[config.mk]
export PLATFORM = ihp-sg13g2
export DESIGN_NAME = qc_issue_scheduler
export DESIGN_NICKNAME = d
export VERILOG_FILES = /design/src/rtl/qc_issue_scheduler.sv
export SDC_FILE = /design/constraint.sdc
export NUM_CORES = 1
export LEC_CHECK = 0
export BUFFER_PORTS_ARGS = -buffer_cell sg13g2_buf_2
export CAP_MARGIN = 20
export CORE_ASPECT_RATIO = 0.75
export CORE_UTILIZATION = 55
export CTS_BUF_LIST = sg13g2_buf_8
export DETAILED_ROUTE_END_ITERATION = 8
export PLACE_DENSITY = 0.78
export SYNTH_ARGS = -nofsm -noshare
export SYNTH_HDL_FRONTEND = slang
export SYNTH_SLANG_ARGS = --single-unit
[constraint.sdc]
create_clock -name clk -period 3.6 [get_ports clk]
set_clock_uncertainty 0.2 [all_clocks]
set_input_delay 0.72 -clock clk [delete_from_list [all_inputs] [get_ports clk]]
set_output_delay 0.72 -clock clk [all_outputs]
set_load 0.01 [all_outputs]
[src/rtl/qc_issue_scheduler.sv]
// Timed gate-instruction scheduler: prefetches per-channel FIFO heads and issues each one
// onto the shared pulse-memory write port once the global time counter reaches its timestamp.
//   state | meaning
//   EMPTY | no head held; strobe the FIFO as soon as it has a word
//   FETCH | read issued last cycle; capture the FIFO output this cycle
//   READY | head valid; waiting for its timestamp and a round-robin grant
module qc_issue_scheduler #(
    parameter  int NCH = 4,
    localparam int CHW = $clog2(NCH)
) (
    input  logic              clk,
    input  logic              reset,
    input  logic              start,
    input  logic              stop,
    output logic [19:0]       t_cnt,
    output logic              running,
    output logic [NCH-1:0]    ch_fifo_rd_en,
    input  logic [NCH*38-1:0] ch_fifo_data,
    input  logic [NCH-1:0]    ch_fifo_empty,
    output logic [17:0]       o_data,
    output logic              o_data_wr_en,
    output logic [10:0]       o_data_mem_addr,
    output logic [CHW-1:0]    o_ch,
    output logic [15:0]       late_cnt,
    output logic              t_ovf
);

    typedef enum logic [1:0] {
        EMPTY = 2'd0,
        FETCH = 2'd1,
        READY = 2'd2
    } ch_state_t;

    ch_state_t      ch_state [NCH];
    logic [19:0]    head_t   [NCH];
    logic [17:0]    head_op  [NCH];
    logic [CHW-1:0] rr_ptr;
    logic [10:0]    wr_addr;
    logic [NCH-1:0] due;
    logic [NCH-1:0] grant_vec;
    logic           grant_any;
    logic [CHW-1:0] grant_ch;

    function automatic logic [CHW-1:0] rr_index(input logic [CHW-1:0] base, input int off);
        int sum;
        sum = int'(base) + off;
        return CHW'(sum % NCH);
    endfunction

    always_ff @(posedge clk) begin
        if (reset) begin
            t_cnt   <= '0;
            running <= 1'b0;
            t_ovf   <= 1'b0;
        end else if (stop) begin
            running <= 1'b0;
            if (start) begin
                t_cnt <= '0;
            end
        end else if (start) begin
            running <= 1'b1;
            t_cnt   <= '0;
        end else if (running) begin
            if (t_cnt == 20'hFFFFF) begin
                running <= 1'b0;
                t_ovf   <= 1'b1;
            end else begin
                t_cnt <= t_cnt + 20'd1;
            end
        end
    end

    always_comb begin
        due = '0;
        for (int i = 0; i < NCH; i++) begin
            due[i] = (ch_state[i] == READY) && running && (head_t[i] <= t_cnt);
        end
    end

    always_comb begin
        grant_any = 1'b0;
        grant_ch  = '0;
        for (int off = 0; off < NCH; off++) begin
            if (!grant_any && due[rr_index(rr_ptr, off)]) begin
                grant_any = 1'b1;
                grant_ch  = rr_index(rr_ptr, off);
            end
        end
        grant_vec = '0;
        if (grant_any) begin
            grant_vec[grant_ch] = 1'b1;
        end
    end

    // Combinational strobe so the 1-cycle FIFO latency lines up with FETCH; held low in reset
    // so no word is popped while heads are being discarded.
    always_comb begin
        ch_fifo_rd_en = '0;
        for (int i = 0; i < NCH; i++) begin
            if (!reset) begin
                case (ch_state[i])
                    EMPTY:   ch_fifo_rd_en[i] = !ch_fifo_empty[i];
                    READY:   ch_fifo_rd_en[i] = grant_vec[i] && !ch_fifo_empty[i];
                    default: ch_fifo_rd_en[i] = 1'b0;
                endcase
            end
        end
    end

    always_ff @(posedge clk) begin
        if (reset) begin
            for (int i = 0; i < NCH; i++) begin
                ch_state[i] <= EMPTY;
                head_t[i]   <= '0;
                head_op[i]  <= '0;
            end
        end else begin
            for (int i = 0; i < NCH; i++) begin
                case (ch_state[i])
                    EMPTY: begin
                        if (!ch_fifo_empty[i]) begin
                            ch_state[i] <= FETCH;
                        end
                    end
                    FETCH: begin
                        head_t[i]   <= ch_fifo_data[38*i+18 +: 20];
                        head_op[i]  <= ch_fifo_data[38*i +: 18];
                        ch_state[i] <= READY;
                    end
                    READY: begin
                        if (grant_vec[i]) begin
                            if (ch_fifo_empty[i]) begin
                                ch_state[i] <= EMPTY;
                            end else begin
                                ch_state[i] <= FETCH;
                            end
                        end
                    end
                    default: ch_state[i] <= EMPTY;
                endcase
            end
        end
    end

    always_ff @(posedge clk) begin
        if (reset) begin
            o_data_wr_en    <= 1'b0;
            o_data          <= '0;
            o_ch            <= '0;
            o_data_mem_addr <= '0;
            wr_addr         <= '0;
            rr_ptr          <= '0;
            late_cnt        <= '0;
        end else begin
            o_data_wr_en <= grant_any;
            o_data       <= grant_any ? head_op[grant_ch] : 18'd0;
            o_ch         <= grant_any ? grant_ch : '0;
            if (grant_any) begin
                o_data_mem_addr <= wr_addr;
                wr_addr         <= wr_addr + 11'd1;
                rr_ptr          <= (grant_ch == CHW'(NCH - 1)) ? '0 : grant_ch + CHW'(1);
                if ((head_t[grant_ch] < t_cnt) && (late_cnt != 16'hFFFF)) begin
                    late_cnt <= late_cnt + 16'd1;
                end
            end
        end
    end

endmodule

=== Word-level counts from Yosys, hierarchy flattened ===
Memories as Yosys holds them, arrays and structs flattened. A register that Yosys moved wholly into a read port is not among the register bits.
Index checks and enable logic that the tools add are counted.

* Register bits after elaboration: 65
* Memory bits (writable): 160
* Input bits: 160
* Logic and storage cells: 254
* Memories: 3

* $add $sub $neg: 7
* $lt $le $gt $ge: 11
* Eq/ne operators: 13
* Multiplexer cells: 142
* Bitwise logic cells: 31
* Reduce and logical (&&, ||, !) cells: 38

{| class="wikitable"
|+ Memory list
! memory !! words !! bits a word !! read ports !! clocked after Yosys merged registers in !! write ports !! line !! text
|-
| head_t || 4 || 20 || 5 || 0 || 4 || 35 || <nowiki>logic [19:0] head_t [NCH];</nowiki>
|-
| head_op || 4 || 18 || 1 || 1 || 4 || 36 || <nowiki>logic [17:0] head_op [NCH];</nowiki>
|-
| ch_state || 4 || 2 || 4 || 0 || 4 || 34 || <nowiki>ch_state_t ch_state [NCH];</nowiki>
|}

{| class="wikitable"
|+ Operator list
! kind !! count
|-
| $mux W20 || 9
|-
| $mux W1 || 94
|-
| $le A20 B20 Y1 || 4
|-
| $mux W18 || 4
|-
| $mux W2 || 25
|-
| $or A1 B1 Y1 || 28
|-
| $add A20 B1 Y20 const B || 1
|-
| $eq A20 B20 Y1 const B || 1
|-
| $lt A20 B20 Y1 || 1
|-
| $logic_and A1 B1 Y1 || 17
|-
| $add A16 B1 Y16 const B || 1
|-
| $ne A16 B16 Y1 const B || 1
|-
| $lt A2 B3 Y1 const B || 5
|-
| $reduce_or A3 Y1 || 4
|-
| $add A11 B1 Y11 const B || 1
|-
| $eq A2 B2 Y1 const B || 5
|-
| $bmux W1 S2 || 4
|-
| $eq A2 B1 Y1 const B || 4
|-
| $logic_not A2 Y1 || 4
|-
| $pmux W1 S2 || 4
|-
| $logic_not A1 Y1 || 7
|-
| $add A2 B1 Y2 const B || 2
|-
| $add A2 B2 Y2 const B || 2
|-
| $mux W4 || 1
|-
| 9 further kinds || 13
|}

=== Longest topological paths before layout ===
Gate-level depths: netlist of the first run.

* Depth in word-level cells: 27
* Mapped depth: 24

=== Worst setup path before layout of the first run ===
Ideal clock, no wire load.

* Path kind: register to register
* Start point: register t_cnt[14]
* End point: register late_cnt[7]
* Arrival time: 2.797 ns
* Data required time: 3.278 ns
* Path slack: 0.481 ns
* Cell stages (with the launch flop): 25
* Path buffers: 9
* Cells stage by stage: dfrbpq_1 > buf_4 > xor2_1 > nor4_2 > and4_1 > buf_4 > o21ai_1 > a221oi_1 > buf_2 > or2_1 > buf_4 > a22oi_1 > o21ai_1 > buf_4 > buf_16 > buf_16 > mux2_1 > a221oi_1 > nand4_1 > nor4_2 > o21ai_1 > buf_4 > buf_16 > o21ai_1 > mux2_1

* Word-level cells in the longest chain between the ends: 18
* Elaborated cells on any way between the ends: 34
* Classes of those cells: order compare: 5; mux: 16; reduce/logical: 12; memory: 1

{| class="wikitable"
|+ Ends and longest elaborated chain
! item !! line !! text
|-
| from (decl) || 15 || <nowiki>output logic [19:0] t_cnt,</nowiki>
|-
| from (signal assigned) || 68 || <nowiki>t_cnt <= t_cnt + 20'd1;</nowiki>
|-
| $le A20 B20 Y1 || 76 || <nowiki>due[i] = (ch_state[i] == READY) && running && (head_t[i] <= t_cnt);</nowiki>
|-
| $logic_and A1 B1 Y1 || 76 ||
|-
| $bmux W1 S2 || 84 || <nowiki>if (!grant_any && due[rr_index(rr_ptr, off)]) begin</nowiki>
|-
| $mux W1 (not written as such) || 84 ||
|-
| $mux W1 || 84 ||
|-
| $logic_not A1 Y1 || 84 ||
|-
| $logic_and A1 B1 Y1 || 84 ||
|-
| $mux W1 || 84 ||
|-
| [... 2 more ...] || -- ||
|-
| $mux W1 || 84 ||
|-
| $logic_not A1 Y1 || 84 ||
|-
| $logic_and A1 B1 Y1 || 84 ||
|-
| $mux W2 || 84 ||
|-
| $mem_v2 Z4 W20 || -- ||
|-
| $lt A20 B20 Y1 || 162 || <nowiki>if ((head_t[grant_ch] < t_cnt) && (late_cnt != 16'hFFFF)) begin</nowiki>
|-
| $logic_and A1 B1 Y1 || 162 ||
|-
| $reduce_and A2 Y1 (no line) (*) || -- ||
|-
| to (signal assigned) || 163 || <nowiki>late_cnt <= late_cnt + 16'd1;</nowiki>
|-
| to (decl) || 24 || <nowiki>output logic [15:0] late_cnt,</nowiki>
|}

Every way passes the cells marked *; elsewhere a longest branch is shown, timed or not. The select of a mux whose other input is x is not followed.
A chain may end at the register's enable or synchronous reset.

=== Final worst setup path of the first run ===
* Start point: register t_cnt[3]
* End point: register late_cnt[8]

The elaborated chain is that of the path after synthesis.

==> impl_results.md, run 1 <==
- Crit path launch: t_cnt[3]$_SDFFE_PP0P_
- GRT Overall Usage: 12.4%
- Top cell by count, worst path: o21ai_1
- Share of post-route cells with drive strength above 1: 17.0%
- RD Place Congestion: 0.583
- N_diodes: 0
- Area share of the largest cell type after synthesis: 43.8%
- Power Density: 187 nW/µm²
- Area post-placement: 30400 µm²
- Gr ovfl total: 0
- DR pass1 iterations: 5
- Peak Freq: 279 MHz
- Max-fanout violation count: 0
- Worst r2r src: t_cnt[3]$_SDFFE_PP0P_
- Worst r2r dst: late_cnt[8]$_SDFFE_PP0P_
- R2r worst-path depth: 20
- Die span in x: 292 µm
- Post-Syn Area per Cell: 15.7 µm²
- Seq/Total Area, Yosys: 43.8%
- # rows: 50
- Worst Hold End: o_data_mem_addr[4]$_SDFFE_PP0P_
- Clk slew on worst S/H paths: 0.03 ns
- Post-place setup slack: -0.0717 ns
- CP endpoint kind: register
- Leak: 1210 nW
- Initial core utilization: 56.1%
- Type of the worst setup path: register to register
- I/O pin cnt: 234
- Post-Synthesis Cells: 1734
- Yosys warnings: 1
- Initial antenna violation count: 0
- Hold Path Depth: 2
- Worst setup SP type: register
- Commonest non-fill, non-tap cells in the layout: buf_2, tiehi, dfrbpq_1, o21ai_1, buf_1
- Cts bufs inserted: 40
- TritonCTS clock tree: built
- Worst Hold Class: register to register
- CTS H-tree depth: 3
- Cts hold-fix bufs: 0
- CP top delay family: compound AO/OA/AOI/OAI gates
- Clock sinks: 243
- WL final: 65000 µm
- Die area: 66300 µm²
- Final instance area: 31800 µm²
- Final min period: 3.59 ns
- Wire per inst: 28.8 µm
- Crit path cell chain: buf_1 > nor2b_1 > o21ai_1 > a21o_1 > a221oi_1 > a221oi_1 > nor2_2 > a22oi_1 > o21ai_1 > buf_8 > buf_8 > mux2_1 > a221oi_1 > nand4_1 > nor4_2 > o21ai_1 > buf_4 > buf_1 > o21ai_1 > mux2_1
- Status: finished clean
- Synth area leader: dfrbpq_1
- Slew @ Worst Pin: 0.693 ns
- Clk root buf: buf_8
- DRC: 0
- Vias per inst: 6.06
- Bufs on Longest Clock Path: 3
- Core Region: 48400 µm²
- Worst EP required: 3.56 ns
- Final number of hold-violating endpoints: 0
- Max incr delay on CP: 0.27 ns
- Vias in the first global route: 13400
- VDD IR max: 2890 µV
- Total Nets Final: 2416
- Layout area overhead: 17.3%
- Max-slew headroom: 72.4%
- Critical-path top delay cell: dfrbpq_1
- Final HPWL DP: 52800 µm
- Largest net degree at the start of global routing: 9
- # fillers: 2421
- Die extent in y: 227 µm
- Buffers added on ports: 233
- RSZ-0062 raised after global routing: yes
- Tap cell count: 0
- Fin crit share: 99.6%
- Antenna-violating nets left: 0
- WP buf/inv: 5
- First-pass GRT wire length: 96200 µm
- Max-slew violations: 0
- Distinct cells, synth: 40
- Initial drt markers: 845
- Data arrival, critical path: 3.55 ns
- FF-to-FF setup slack: 0.01 ns
- Synth Register Bits: 243
- Max-Cap Viols: 0
- Dominant synthesized flop cell: dfrbpq_1
- Commonest non-fill, non-tap cell in the layout: buf_2
- Dominant cells by area after synthesis: dfrbpq_1, o21ai_1, nand2b_1, mux4_1, nand2_1
- Synth Cell Area: 27200 µm²
- Via count: 13700
- Hold_sp: o_data_mem_addr[4]$_SDFFE_PP0P_
- Clk Latency, worst-skew pair: 0.28 ns
- Final Setup Violations: 0
- Crit Path Max Fanout: 8
- Worst Slack Setup Final: 0.0142 ns
[worst min-delay path, delay by kind of cell (launching register included)]
kind | cells | cell delay [ns]
DFF | 1 | 0.18
AOI/OAI and AO/OA | 1 | 0.05
and+or+nand+nor | 1 | 0.03
[registers in the layout (all words and copies together) (netlist names)]
register,flops
o_data_wr_en,1
t_ovf,1
late_cnt,16
rr_ptr,2
ch_state,8
o_ch,2
head_t,80
o_data,18
o_data_mem_addr,11
running,1
t_cnt,20
wr_addr,11
head_op,72
[what timing repair did]
action | 4_1_cts | 5_1_grt
pin swaps | 3 | 32
gates cloned | 0 | 0
setup buffers | 1 | 25
gates resized for setup | 2 | 69
endpoints found under the setup margin | 11 | 26
[synth_stat cells, types with 9 or more instances]
cell type  number
a21o_1         37
a21oi_1        52
a221oi_1       34
a22oi_1        57
and2_1         29
and3_1         10
and4_1          9
buf_1         126
buf_2          36
buf_4          23
buf_8          12
dfrbpq_1      243
inv_1          99
mux2_1         21
mux4_1         31
nand2_1       142
nand2b_1      144
nand3_1        42
nand4_1        21
nor2_1         97
nor2b_1        95
nor3_1         53
nor4_1         23
o21ai_1       174
or2_1          11
xnor2_1        41
xor2_1         26
[worst max-delay path by stage]
stage | depth (start not counted) | end
after floorplan | 24 | late_cnt[7]$_SDFFE_PP0P_
after global placement | 21 | late_cnt[3]$_SDFFE_PP0P_
after detailed placement | 21 | late_cnt[7]$_SDFFE_PP0P_
after CTS | 21 | late_cnt[7]$_SDFFE_PP0P_
after global routing | 21 | late_cnt[6]$_SDFFE_PP0P_
final | 20 | late_cnt[8]$_SDFFE_PP0P_
[through the flow]
step           util (%)  std cells  hold WS [ns]  total power [mW]  setup TNS (ns)
3_3_place_gp       62.7       2188        0.0867              4.41               0
3_5_place_dp       62.7       2188        0.0871              4.42          -0.613
6_report           65.7       2257        0.0943              5.96               0
4_1_cts            64.7       2232        0.0967              5.93               0
2_1_floorplan         -       1976        0.0771              4.23               0
5_1_grt            65.7       2257         0.115              6.12          -0.905
[report_power, final]
group | switching [mW] | internal (mW)
Sequential | 0.0708 | 3.79
Clock | 0.686 | 0.844
Combinational | 0.315 | 0.255
[logic make-up (layout without fill, tap and decap cells)]
| group | Yosys count | in the layout | synth area share, % |
|---|---|---|---|
| muxes | 52 | 52 | 5.75 |
| and+or+nand+nor | 713 | 713 | 23.7 |
| DFF | 243 | 243 | 43.8 |
| AOI/OAI and AO/OA | 355 | 355 | 13.4 |
| other | 1 | 243 | 0.0267 |
| buffers and inverters | 303 | 584 | 9.72 |
| xor gates and xnor gates | 67 | 67 | 3.58 |
[cell type report]
cell class                      instances  area [µm²]  area share, %
Clock buffer                           41         967           3.04
Clock inverter                          2        16.3         0.0513
Inverter                              101         559           1.75
Multi-Input combinational cell       1187       12700           40.0
Sequential cell                       243       11900           37.5
Tie cell                              243        1760           5.54
Timing Repair Buffer                  440        3860           12.1
[per-layer routing]
layer	GRT usage (%)	routed length, µm
Metal2	29.5	31900
Metal3	20.7	29900
Metal4	0.293	3090
Metal5	0.00519	168
(Power assumes the default switching activity.)
==> inputs of run 2 (changes only) <==
--- a/config.mk
+++ b/config.mk
@@ -5,13 +5,14 @@
 export SDC_FILE = /design/constraint.sdc
 export NUM_CORES = 1
 export LEC_CHECK = 0
+export ABC_AREA = 1
 export BUFFER_PORTS_ARGS = -buffer_cell sg13g2_buf_2
 export CAP_MARGIN = 20
 export CORE_ASPECT_RATIO = 0.75
 export CORE_UTILIZATION = 55
 export CTS_BUF_LIST = sg13g2_buf_8
 export DETAILED_ROUTE_END_ITERATION = 8
-export PLACE_DENSITY = 0.78
+export PLACE_DENSITY = 0.79
 export SYNTH_ARGS = -nofsm -noshare
 export SYNTH_HDL_FRONTEND = slang
 export SYNTH_SLANG_ARGS = --single-unit
==> run 2 against run 1 <==
Net effect: area after synthesis decreased by 8.6%; first-iteration DRC count decreased by 0.95%; routed wire length is 8.2% lower; non-clock buffer count is 55 lower; utilization grew 2.0 points; total power increased by 8.0%; cell count grew 5.6%; worst hold slack lost 0.0025 ns; clock power barely moved; clock-buffer cell count did not move; maximum frequency rose by 4.1%; highest routed layer unchanged.
==> impl_results.md, run 2 <==
- Wire per inst: 25.1 µm (was 28.8 µm)
- Int Pwr: 5.08 mW (was 4.89 mW)
- Area share of the largest cell type after synthesis: 48.0% (was 43.8%)
- WL Metal3: 27000 µm (was 29900 µm)
- Worst Hold Class: register to register (unchanged)
- Post-Syn Area per Cell: 13.8 µm² (was 15.7 µm²)
- Critical-path top delay cell: dfrbpq_2 (was dfrbpq_1)
- Biggest regs: head_t x80, head_op x72, t_cnt x20 (unchanged)
- Hold Path Depth: 2 (unchanged)
- TritonCTS clock tree: built (unchanged)
- DR pass1 iterations: 4 (was 5)
- Share of post-route cells with drive strength above 1: 17.6% (was 17.0%)
- Data arrival, critical path: 2.52 ns (was 3.55 ns)
- Initial drt markers: 837 (was 845)
- Synth area leader: dfrbpq_1 (unchanged)
- Cts bufs inserted: 40 (unchanged)
- I/O pin cnt: 234 (unchanged)
- Tap cell count: 0 (unchanged)
- Peak Freq: 290 MHz (was 279 MHz)
- Commonest non-fill, non-tap cell in the layout: nand2_1 (was buf_2)
- Clk slew on worst S/H paths: 0.03 ns (about the same)
- Die extent in y: 219 µm (was 227 µm)
- # rows: 48 (was 50)
- DRC: 0 (unchanged)
- Metal4 wire length: 2830 µm (was 3090 µm)
- Worst r2r src: t_cnt[13]$_SDFFE_PP0P_ (was t_cnt[3]$_SDFFE_PP0P_)
- # fillers: 2284 (was 2421)
- Hold slack: 0.0917 ns (was 0.0943 ns)
- Max-slew violations: 0 (unchanged)
- Area occupied by multi-input gates: 10200 µm² (was 12700 µm²)
- R2r worst-path depth: 34 (was 20)
- Yosys warnings: 1 (unchanged)
- Final min period: 3.44 ns (was 3.59 ns)
- Final Setup Violations: 0 (unchanged)
- Fin crit share: 95.7% (was 99.6%)
- Initial antenna violation count: 0 (unchanged)
- Power Density: 214 nW/µm² (was 187 nW/µm²)
- WL final: 59700 µm (was 65000 µm)
- Dominant synthesized flop cell: dfrbpq_1 (unchanged)
- Gr ovfl total: 0 (unchanged)
- Initial core utilization: 55.9% (was 56.1%)
- GRT Overall Usage: 12.4% (about the same)
- Sw Share: 21.1% (was 18.0%)
- Clk root buf: buf_8 (unchanged)
- Vias in the first global route: 13000 (was 13400)
- Type of the worst setup path: register to output pin (was register to register)
- Total Nets Final: 2543 (was 2416)
- Top cell by count, worst path: nand3_1 (was o21ai_1)
- Largest register FFs: 80 (unchanged)
- Synth Register Bits: 243 (unchanged)
- Area post-placement: 28500 µm² (was 30400 µm²)
- Max-slew headroom: 81.2% (was 72.4%)
- Post-synth top cells: nand2_1, inv_1, dfrbpq_1, o21ai_1, nor2_1 (was dfrbpq_1, o21ai_1, nand2b_1, nand2_1, buf_1)
- FF+latch area: 11900 µm² (about the same)
- Combinational Power Share: 14.8% (was 9.6%)
- Vias per inst: 5.58 (was 6.06)
- Clock power share: 23.8% (was 25.7%)
- Core Region: 44400 µm² (was 48400 µm²)
- Post-route insts no fill: 2383 (was 2257)
- Buffers added on ports: 233 (unchanged)
- Top-count cell post-synth: nand2_1 (was dfrbpq_1)
- First-pass GRT wire length: 89700 µm (was 96200 µm)
- Leak: 1040 nW (was 1210 nW)
- Sw power: 1.36 mW (was 1.07 mW)
- FF-to-FF setup slack: 0.18 ns (was 0.01 ns)
- RD Place Congestion: 0.559 (was 0.583)
- Die span in x: 280 µm (was 292 µm)
- Worst Hold End: head_op[2][12]$_SDFFCE_PN0P_ (was o_data_mem_addr[4]$_SDFFE_PP0P_)
- DRT Metal2 WL: 29800 µm (was 31900 µm)
- CP top delay family: simple AND/OR/NAND/NOR gates (was compound AO/OA/AOI/OAI gates)
- Sequential fraction of design power: 61.5% (was 64.7%)
- Die area: 61400 µm² (was 66300 µm²)
- Slew @ Worst Pin: 0.470 ns (was 0.693 ns)
- Seq/Total Area, Yosys: 48.0% (was 43.8%)
- Crit Path Max Fanout: 7 (was 8)
- CTS H-tree depth: 3 (unchanged)
- Clk Latency, worst-skew pair: 0.28 ns (about the same)
- Worst r2r dst: late_cnt[10]$_SDFFE_PP0P_ (was late_cnt[8]$_SDFFE_PP0P_)
- Post-Synthesis Cells: 1798 (was 1734)
- Max-Cap Viols: 0 (unchanged)
- Clock sinks: 243 (unchanged)
- Cts hold-fix bufs: 0 (unchanged)
- Via count: 13300 (was 13700)
- Max incr delay on CP: 0.23 ns (was 0.27 ns)
- Worst setup SP type: register (unchanged)
- Crit path cell chain: buf_4 > nand2_1 > nand3_1 > buf_1 > o21ai_1 > nand2b_1 > a21oi_1 > nand2_1 > nand2_2 > nand3_1 > nand3_1 > nand2_1 > nand2_2 > nand3_1 > nand2_2 > nor2_2 > buf_2 > buf_8 > a22oi_1 > nor2_1 > buf_2 (was buf_1 > nor2b_1 > o21ai_1 > a21o_1 > a221oi_1 > a221oi_1 > nor2_2 > a22oi_1 > o21ai_1 > buf_8 > buf_8 > mux2_1 > a221oi_1 > nand4_1 > nor4_2 > o21ai_1 > buf_4 > buf_1 > o21ai_1 > mux2_1)
- Dominant cells by area after synthesis: dfrbpq_1, nand2_1, o21ai_1, inv_1, nor2_1 (was dfrbpq_1, o21ai_1, nand2b_1, mux4_1, nand2_1)
- Distinct cells, synth: 36 (was 40)
- Dpl cells: 2300 (was 2188)
- Status: finished clean (unchanged)
- Hold_sp: head_op[2][12]$_SDFFCE_PN0P_ (was o_data_mem_addr[4]$_SDFFE_PP0P_)
- Final number of hold-violating endpoints: 0 (unchanged)
- VDD IR max: 3430 µV (was 2890 µV)
- Final instance area: 30100 µm² (was 31800 µm²)
- Max-fanout violation count: 0 (unchanged)
- Antenna-violating nets left: 0 (unchanged)
- Largest net degree at the start of global routing: 9 (unchanged)
- N_diodes: 0 (unchanged)
- WP buf/inv: 5 (unchanged)
- Largest register by flop count: head_t (unchanged)
- Layout area overhead: 21.2% (was 17.3%)
- Worst EP required: 2.68 ns (was 3.56 ns)
- Synth Cell Area: 24800 µm² (was 27200 µm²)
- Commonest non-fill, non-tap cells in the layout: nand2_1, inv_1, tiehi, buf_2, dfrbpq_1 (was buf_2, tiehi, dfrbpq_1, o21ai_1, buf_1)
- Final HPWL DP: 48500 µm (was 52800 µm)
- Bufs on Longest Clock Path: 3 (unchanged)
- CP endpoint kind: output pin (was register)
-- run 2: cell types whose count changed in the layout (fill, tap and decap cells not counted), sizes merged, moves of 32 or more --
cell,previous run,this run
a21o,37,0
nor2b,95,30
nand2,145,411
buf,481,426
inv,103,301
a21oi,53,99
a221oi,34,2
nor2,100,167
o21ai,174,213
nand2b,144,24
-- run 2: repair_timing --
action,CTS,global route
endpoints found under the setup margin,20,28
setup buffers,3,39
endpoints found under the hold margin,0,0
pin swaps,2,25
cloned,0,0
resized for setup,9,52
-- run 2: layer usage --
metal	vias to the layer above	part of all wire [%]	track usage, %
Metal1	6830	-	-
Metal2	5972	50	29.6
Metal3	496	45	20.5
Metal4	8	4.7	0.251
Metal5	-	0.16	0.0567
-- run 2: cell type report --
| cell class | instances | area share (%) |
|---|---|---|
| inverters | 300 | 5.84 |
| flip-flops and latches | 243 | 39.7 |
| repair buffers | 385 | 11.5 |
| clock inverters | 1 | 0.0362 |
| clock buffers | 41 | 3.22 |
| multi-input cells | 1170 | 33.9 |
| tie cells | 243 | 5.86 |
-- run 2: logic make-up (layout without fill, tap and decap cells) --
family | count (synthesis) | after routing | synth area share [%]
simple gates | 760 | 760 | 24.7
flops | 243 | 243 | 48.0
compound gates | 386 | 386 | 14.7
buf+inv | 384 | 727 | 11.1
xor+xnor | 24 | 24 | 1.40
other cells | 1 | 243 | 0.0292
-- run 2: power by group through the flow --
stage / registers, mW / clock network [mW] / logic [mW]
final: 3.95 / 1.53 / 0.950
after CTS: 3.95 / 1.54 / 0.847
after floorplan: 3.95 / 0 / 0.595
after global routing: 3.96 / 1.64 / 1.04
after detailed placement: 3.99 / 0 / 0.839
after global placement: 3.98 / 0 / 0.815
-- run 2: worst register-to-register path, delay by kind of cell (launching register included) --
| family | cells | stage delay [ns] |
|---|---|---|
| compound gates | 4 | 0.34 |
| flops | 1 | 0.23 |
| buf+inv | 6 | 0.61 |
| simple gates | 24 | 1.91 |
-- run 2: stage by stage --
stage                     power (mW)  util [%]  TNS, ns  worst slack [ns]
final                           6.43      67.7        0             0.156
after global placement          4.80      64.2        0             0.114
after floorplan                 4.54         -        0             0.570
after CTS                       6.34      66.5  -0.0361           -0.0361
after detailed placement        4.83      64.2    -1.21            -0.117
after global routing            6.65      67.7   -0.352           -0.0463
-- run 2: worst max-delay path by stage --
stage / slack, ns / end / from / cells after the start
6_report: 0.16 / ch_fifo_rd_en[1] / t_cnt[13]$_SDFFE_PP0P_ / 21
3_5_place_dp: -0.12 / late_cnt[14]$_SDFFE_PP0P_ / t_cnt[16]$_SDFFE_PP0P_ / 33
3_3_place_gp: 0.11 / late_cnt[14]$_SDFFE_PP0P_ / t_cnt[16]$_SDFFE_PP0P_ / 33
2_1_floorplan: 0.57 / ch_fifo_rd_en[2] / t_cnt[18]$_SDFFE_PP0P_ / 23
5_1_grt: -0.05 / late_cnt[10]$_SDFFE_PP0P_ / t_cnt[15]$_SDFFE_PP0P_ / 34
4_1_cts: -0.04 / ch_fifo_rd_en[3] / t_cnt[16]$_SDFFE_PP0P_ / 22
==> inputs of run 3 (changes only) <==
--- a/config.mk
+++ b/config.mk
@@ -9,8 +9,8 @@
 export BUFFER_PORTS_ARGS = -buffer_cell sg13g2_buf_2
 export CAP_MARGIN = 20
 export CORE_ASPECT_RATIO = 0.75
+export CORE_MARGIN = 20
 export CORE_UTILIZATION = 55
-export CTS_BUF_LIST = sg13g2_buf_8
 export DETAILED_ROUTE_END_ITERATION = 8
 export PLACE_DENSITY = 0.79
 export SYNTH_ARGS = -nofsm -noshare
==> run 3 against run 2 <==
Net effect: worst hold slack lost 0.0083 ns; clock power grew 51%; flip-flop and latch count unchanged.
==> impl_results.md, run 3 (synthesis gave the netlist of run 2 again) <==
- Slew @ Worst Pin: 0.482 ns (was 0.470 ns)
- Tap cell count: 0 (unchanged)
- Die span in x: 285 µm (was 280 µm)
- Final Setup Violations: 0 (unchanged)
- Worst Hold Class: register to register (unchanged)
- Via count: 13300 (about the same)
- Worst r2r dst: late_cnt[7]$_SDFFE_PP0P_ (was late_cnt[10]$_SDFFE_PP0P_)
- CP endpoint kind: output pin (unchanged)
- Worst EP required: 2.68 ns (about the same)
- Share of post-route cells with drive strength above 1: 18.6% (was 17.6%)
- TritonCTS clock tree: built (unchanged)
- Final HPWL DP: 49100 µm (was 48500 µm)
- Max incr delay on CP: 0.21 ns (was 0.23 ns)
- RSZ-0062 raised after global routing: yes
- Clk Latency, worst-skew pair: 0.30 ns (was 0.28 ns)
- Data arrival, critical path: 2.56 ns (was 2.52 ns)
- Wire per inst: 25.4 µm (was 25.1 µm)
- Max-slew violations: 0 (unchanged)
- Cts hold-fix bufs: 0 (unchanged)
- Crit path cell chain: inv_4 > buf_4 > o21ai_1 > nor2_1 > nand3_1 > nor3_2 > nand4_1 > nand2_2 > nand3_1 > buf_1 > nand2_1 > nor2_2 > nand4_1 > nand3_1 > buf_4 > nor2_2 > buf_8 > buf_4 > nand2_2 > a21oi_2 > buf_2 (was buf_4 > nand2_1 > nand3_1 > buf_1 > o21ai_1 > nand2b_1 > a21oi_1 > nand2_1 > nand2_2 > nand3_1 > nand3_1 > nand2_1 > nand2_2 > nand3_1 > nand2_2 > nor2_2 > buf_2 > buf_8 > a22oi_1 > nor2_1 > buf_2)
- Type of the worst setup path: register to output pin (unchanged)
- Antenna-violating nets left: 0 (unchanged)
- Power Density: 234 nW/µm² (was 214 nW/µm²)
- First-pass GRT wire length: 89900 µm (was 89700 µm)
- Initial core utilization: 57.1% (was 55.9%)
- Crit path capture: ch_fifo_rd_en[0] (was ch_fifo_rd_en[1])
- Bufs on Longest Clock Path: 3 (unchanged)
- Hold_sp: wr_addr[10]$_SDFFE_PP0P_ (was head_op[2][12]$_SDFFCE_PN0P_)
- Fin crit share: 96.7% (was 95.7%)
- Initial drt markers: 751 (was 837)
- Clk slew on worst S/H paths: 0.03 ns (about the same)
- Clk root buf: buf_8 (unchanged)
- Final min period: 3.48 ns (was 3.44 ns)
- Post-place setup slack: 0.0291 ns (was -0.117 ns)
- # rows: 47 (was 48)
- Die area: 63900 µm² (was 61400 µm²)
- Commonest non-fill, non-tap cells in the layout: nand2_1, inv_1, buf_2, tiehi, dfrbpq_1 (was nand2_1, inv_1, tiehi, buf_2, dfrbpq_1)
- Hold slack: 0.0834 ns (was 0.0917 ns)
- Leak: 962 nW (was 1040 nW)
- Core Region: 43500 µm² (was 44400 µm²)
- Largest register by flop count: head_t (unchanged)
- DRC: 0 (unchanged)
- R2r worst-path depth: 40 (was 34)
- Largest register FFs: 80 (unchanged)
- Dpl cells: 2303 (was 2300)
- Vias per inst: 5.56 (was 5.58)
- Worst setup SP type: register (unchanged)
- Final instance area: 31000 µm² (was 30100 µm²)
- Status: finished clean (unchanged)
- Crit path launch: t_cnt[16]$_SDFFE_PP0P_ (was t_cnt[13]$_SDFFE_PP0P_)
- GRT Overall Usage: 12.0% (was 12.4%)
- Crit Path Max Fanout: 8 (was 7)
- WL final: 61000 µm (was 59700 µm)
- Vias in the first global route: 13000 (about the same)
- Die extent in y: 224 µm (was 219 µm)
- Area post-placement: 28500 µm² (about the same)
- Biggest regs: head_t x80, head_op x72, t_cnt x20 (unchanged)
- FF-to-FF setup slack: 0.18 ns (about the same)
- RD Place Congestion: 0.589 (was 0.559)
- Worst Slack Setup Final: 0.120 ns (was 0.156 ns)
- Max-fanout violation count: 0 (unchanged)
- Final number of hold-violating endpoints: 0 (unchanged)
- Initial antenna violation count: 0 (unchanged)
- N_diodes: 0 (unchanged)
- Utilization after layout: 71.3% (was 67.7%)
- Max-slew headroom: 80.8% (was 81.2%)
- CTS H-tree depth: 3 (unchanged)
- Critical-path top delay cell: dfrbpq_2 (unchanged)
- Clock sinks: 243 (unchanged)
- Largest net degree at the start of global routing: 9 (unchanged)
- I/O pin cnt: 234 (unchanged)
- DR pass1 iterations: 4 (unchanged)
- Post-route insts no fill: 2397 (was 2383)
- Layout area overhead: 24.9% (was 21.2%)
- Commonest non-fill, non-tap cell in the layout: nand2_1 (unchanged)
- Cts bufs inserted: 40 (unchanged)
- Total Nets Final: 2557 (was 2543)
- Peak Freq: 287 MHz (was 290 MHz)
- VDD IR max: 12800 µV (was 3430 µV)
- Worst r2r src: t_cnt[9]$_SDFFE_PP0P_ (was t_cnt[13]$_SDFFE_PP0P_)
- Buffers added on ports: 233 (unchanged)
- Max-Cap Viols: 0 (unchanged)
- Gr ovfl total: 0 (unchanged)
## run 3: power by group
group / switching [mW] / internal, mW
clock network: 0.797 / 1.51
registers: 0.0958 / 3.87
logic: 0.591 / 0.384
## run 3: layout make-up
type | instances | area, µm²
fillers | 2080 | 12500
flip-flops and latches | 243 | 11900
multi-input cells | 1170 | 10300
repair buffers | 399 | 3590
tie cells | 243 | 1760
inverters | 300 | 1750
clock buffers | 42 | 1710
## run 3: worst max-delay path: cells and delay by family (launching register included)
family | cells | cell delay, ns
buffers and inverters | 7 | 0.73
and+or+nand+nor | 12 | 1.13
AOI/OAI and AO/OA | 2 | 0.17
DFF | 1 | 0.21
## run 3: worst min-delay path by stage
stage | endpoint | slack, ns | depth (start not counted)
global placement | wr_addr[10]$_SDFFE_PP0P_ | 0.08 | 1
floorplan | wr_addr[10]$_SDFFE_PP0P_ | 0.06 | 1
global route | head_op[0][14]$_SDFFCE_PN0P_ | 0.1 | 2
CTS | wr_addr[10]$_SDFFE_PP0P_ | 0.09 | 1
finish | wr_addr[10]$_SDFFE_PP0P_ | 0.08 | 1
detailed placement | head_op[2][6]$_SDFFCE_PN0P_ | 0.08 | 2
## run 3: timing repair
| action | 4_1_cts | 5_1_grt |
|---|---|---|
| setup buffers | 5 | 48 |
| cloned | 0 | 0 |
| gates resized for setup | 12 | 67 |
| pin swaps | 5 | 21 |
| setup endpoints to repair | 5 | 32 |
## run 3: metrics by stage
stage          setup TNS [ns]  power (mW)
3_5_place_dp                0        4.83
2_1_floorplan               0        4.54
3_3_place_gp                0        4.80
4_1_cts                     0        7.13
6_report                    0        7.25
5_1_grt                 -1.66        7.44
## run 3: routing by layer
metal / wire length, µm / up-vias / share of wire, % / track usage [%]
Metal1: - / 6866 / - / -
Metal2: 29500 / 6008 / 48 / 27.0
Metal3: 28500 / 436 / 47 / 20.8
Metal4: 2760 / 19 / 4.5 / 0.581
Metal5: 251 / - / 0.41 / 0.0377
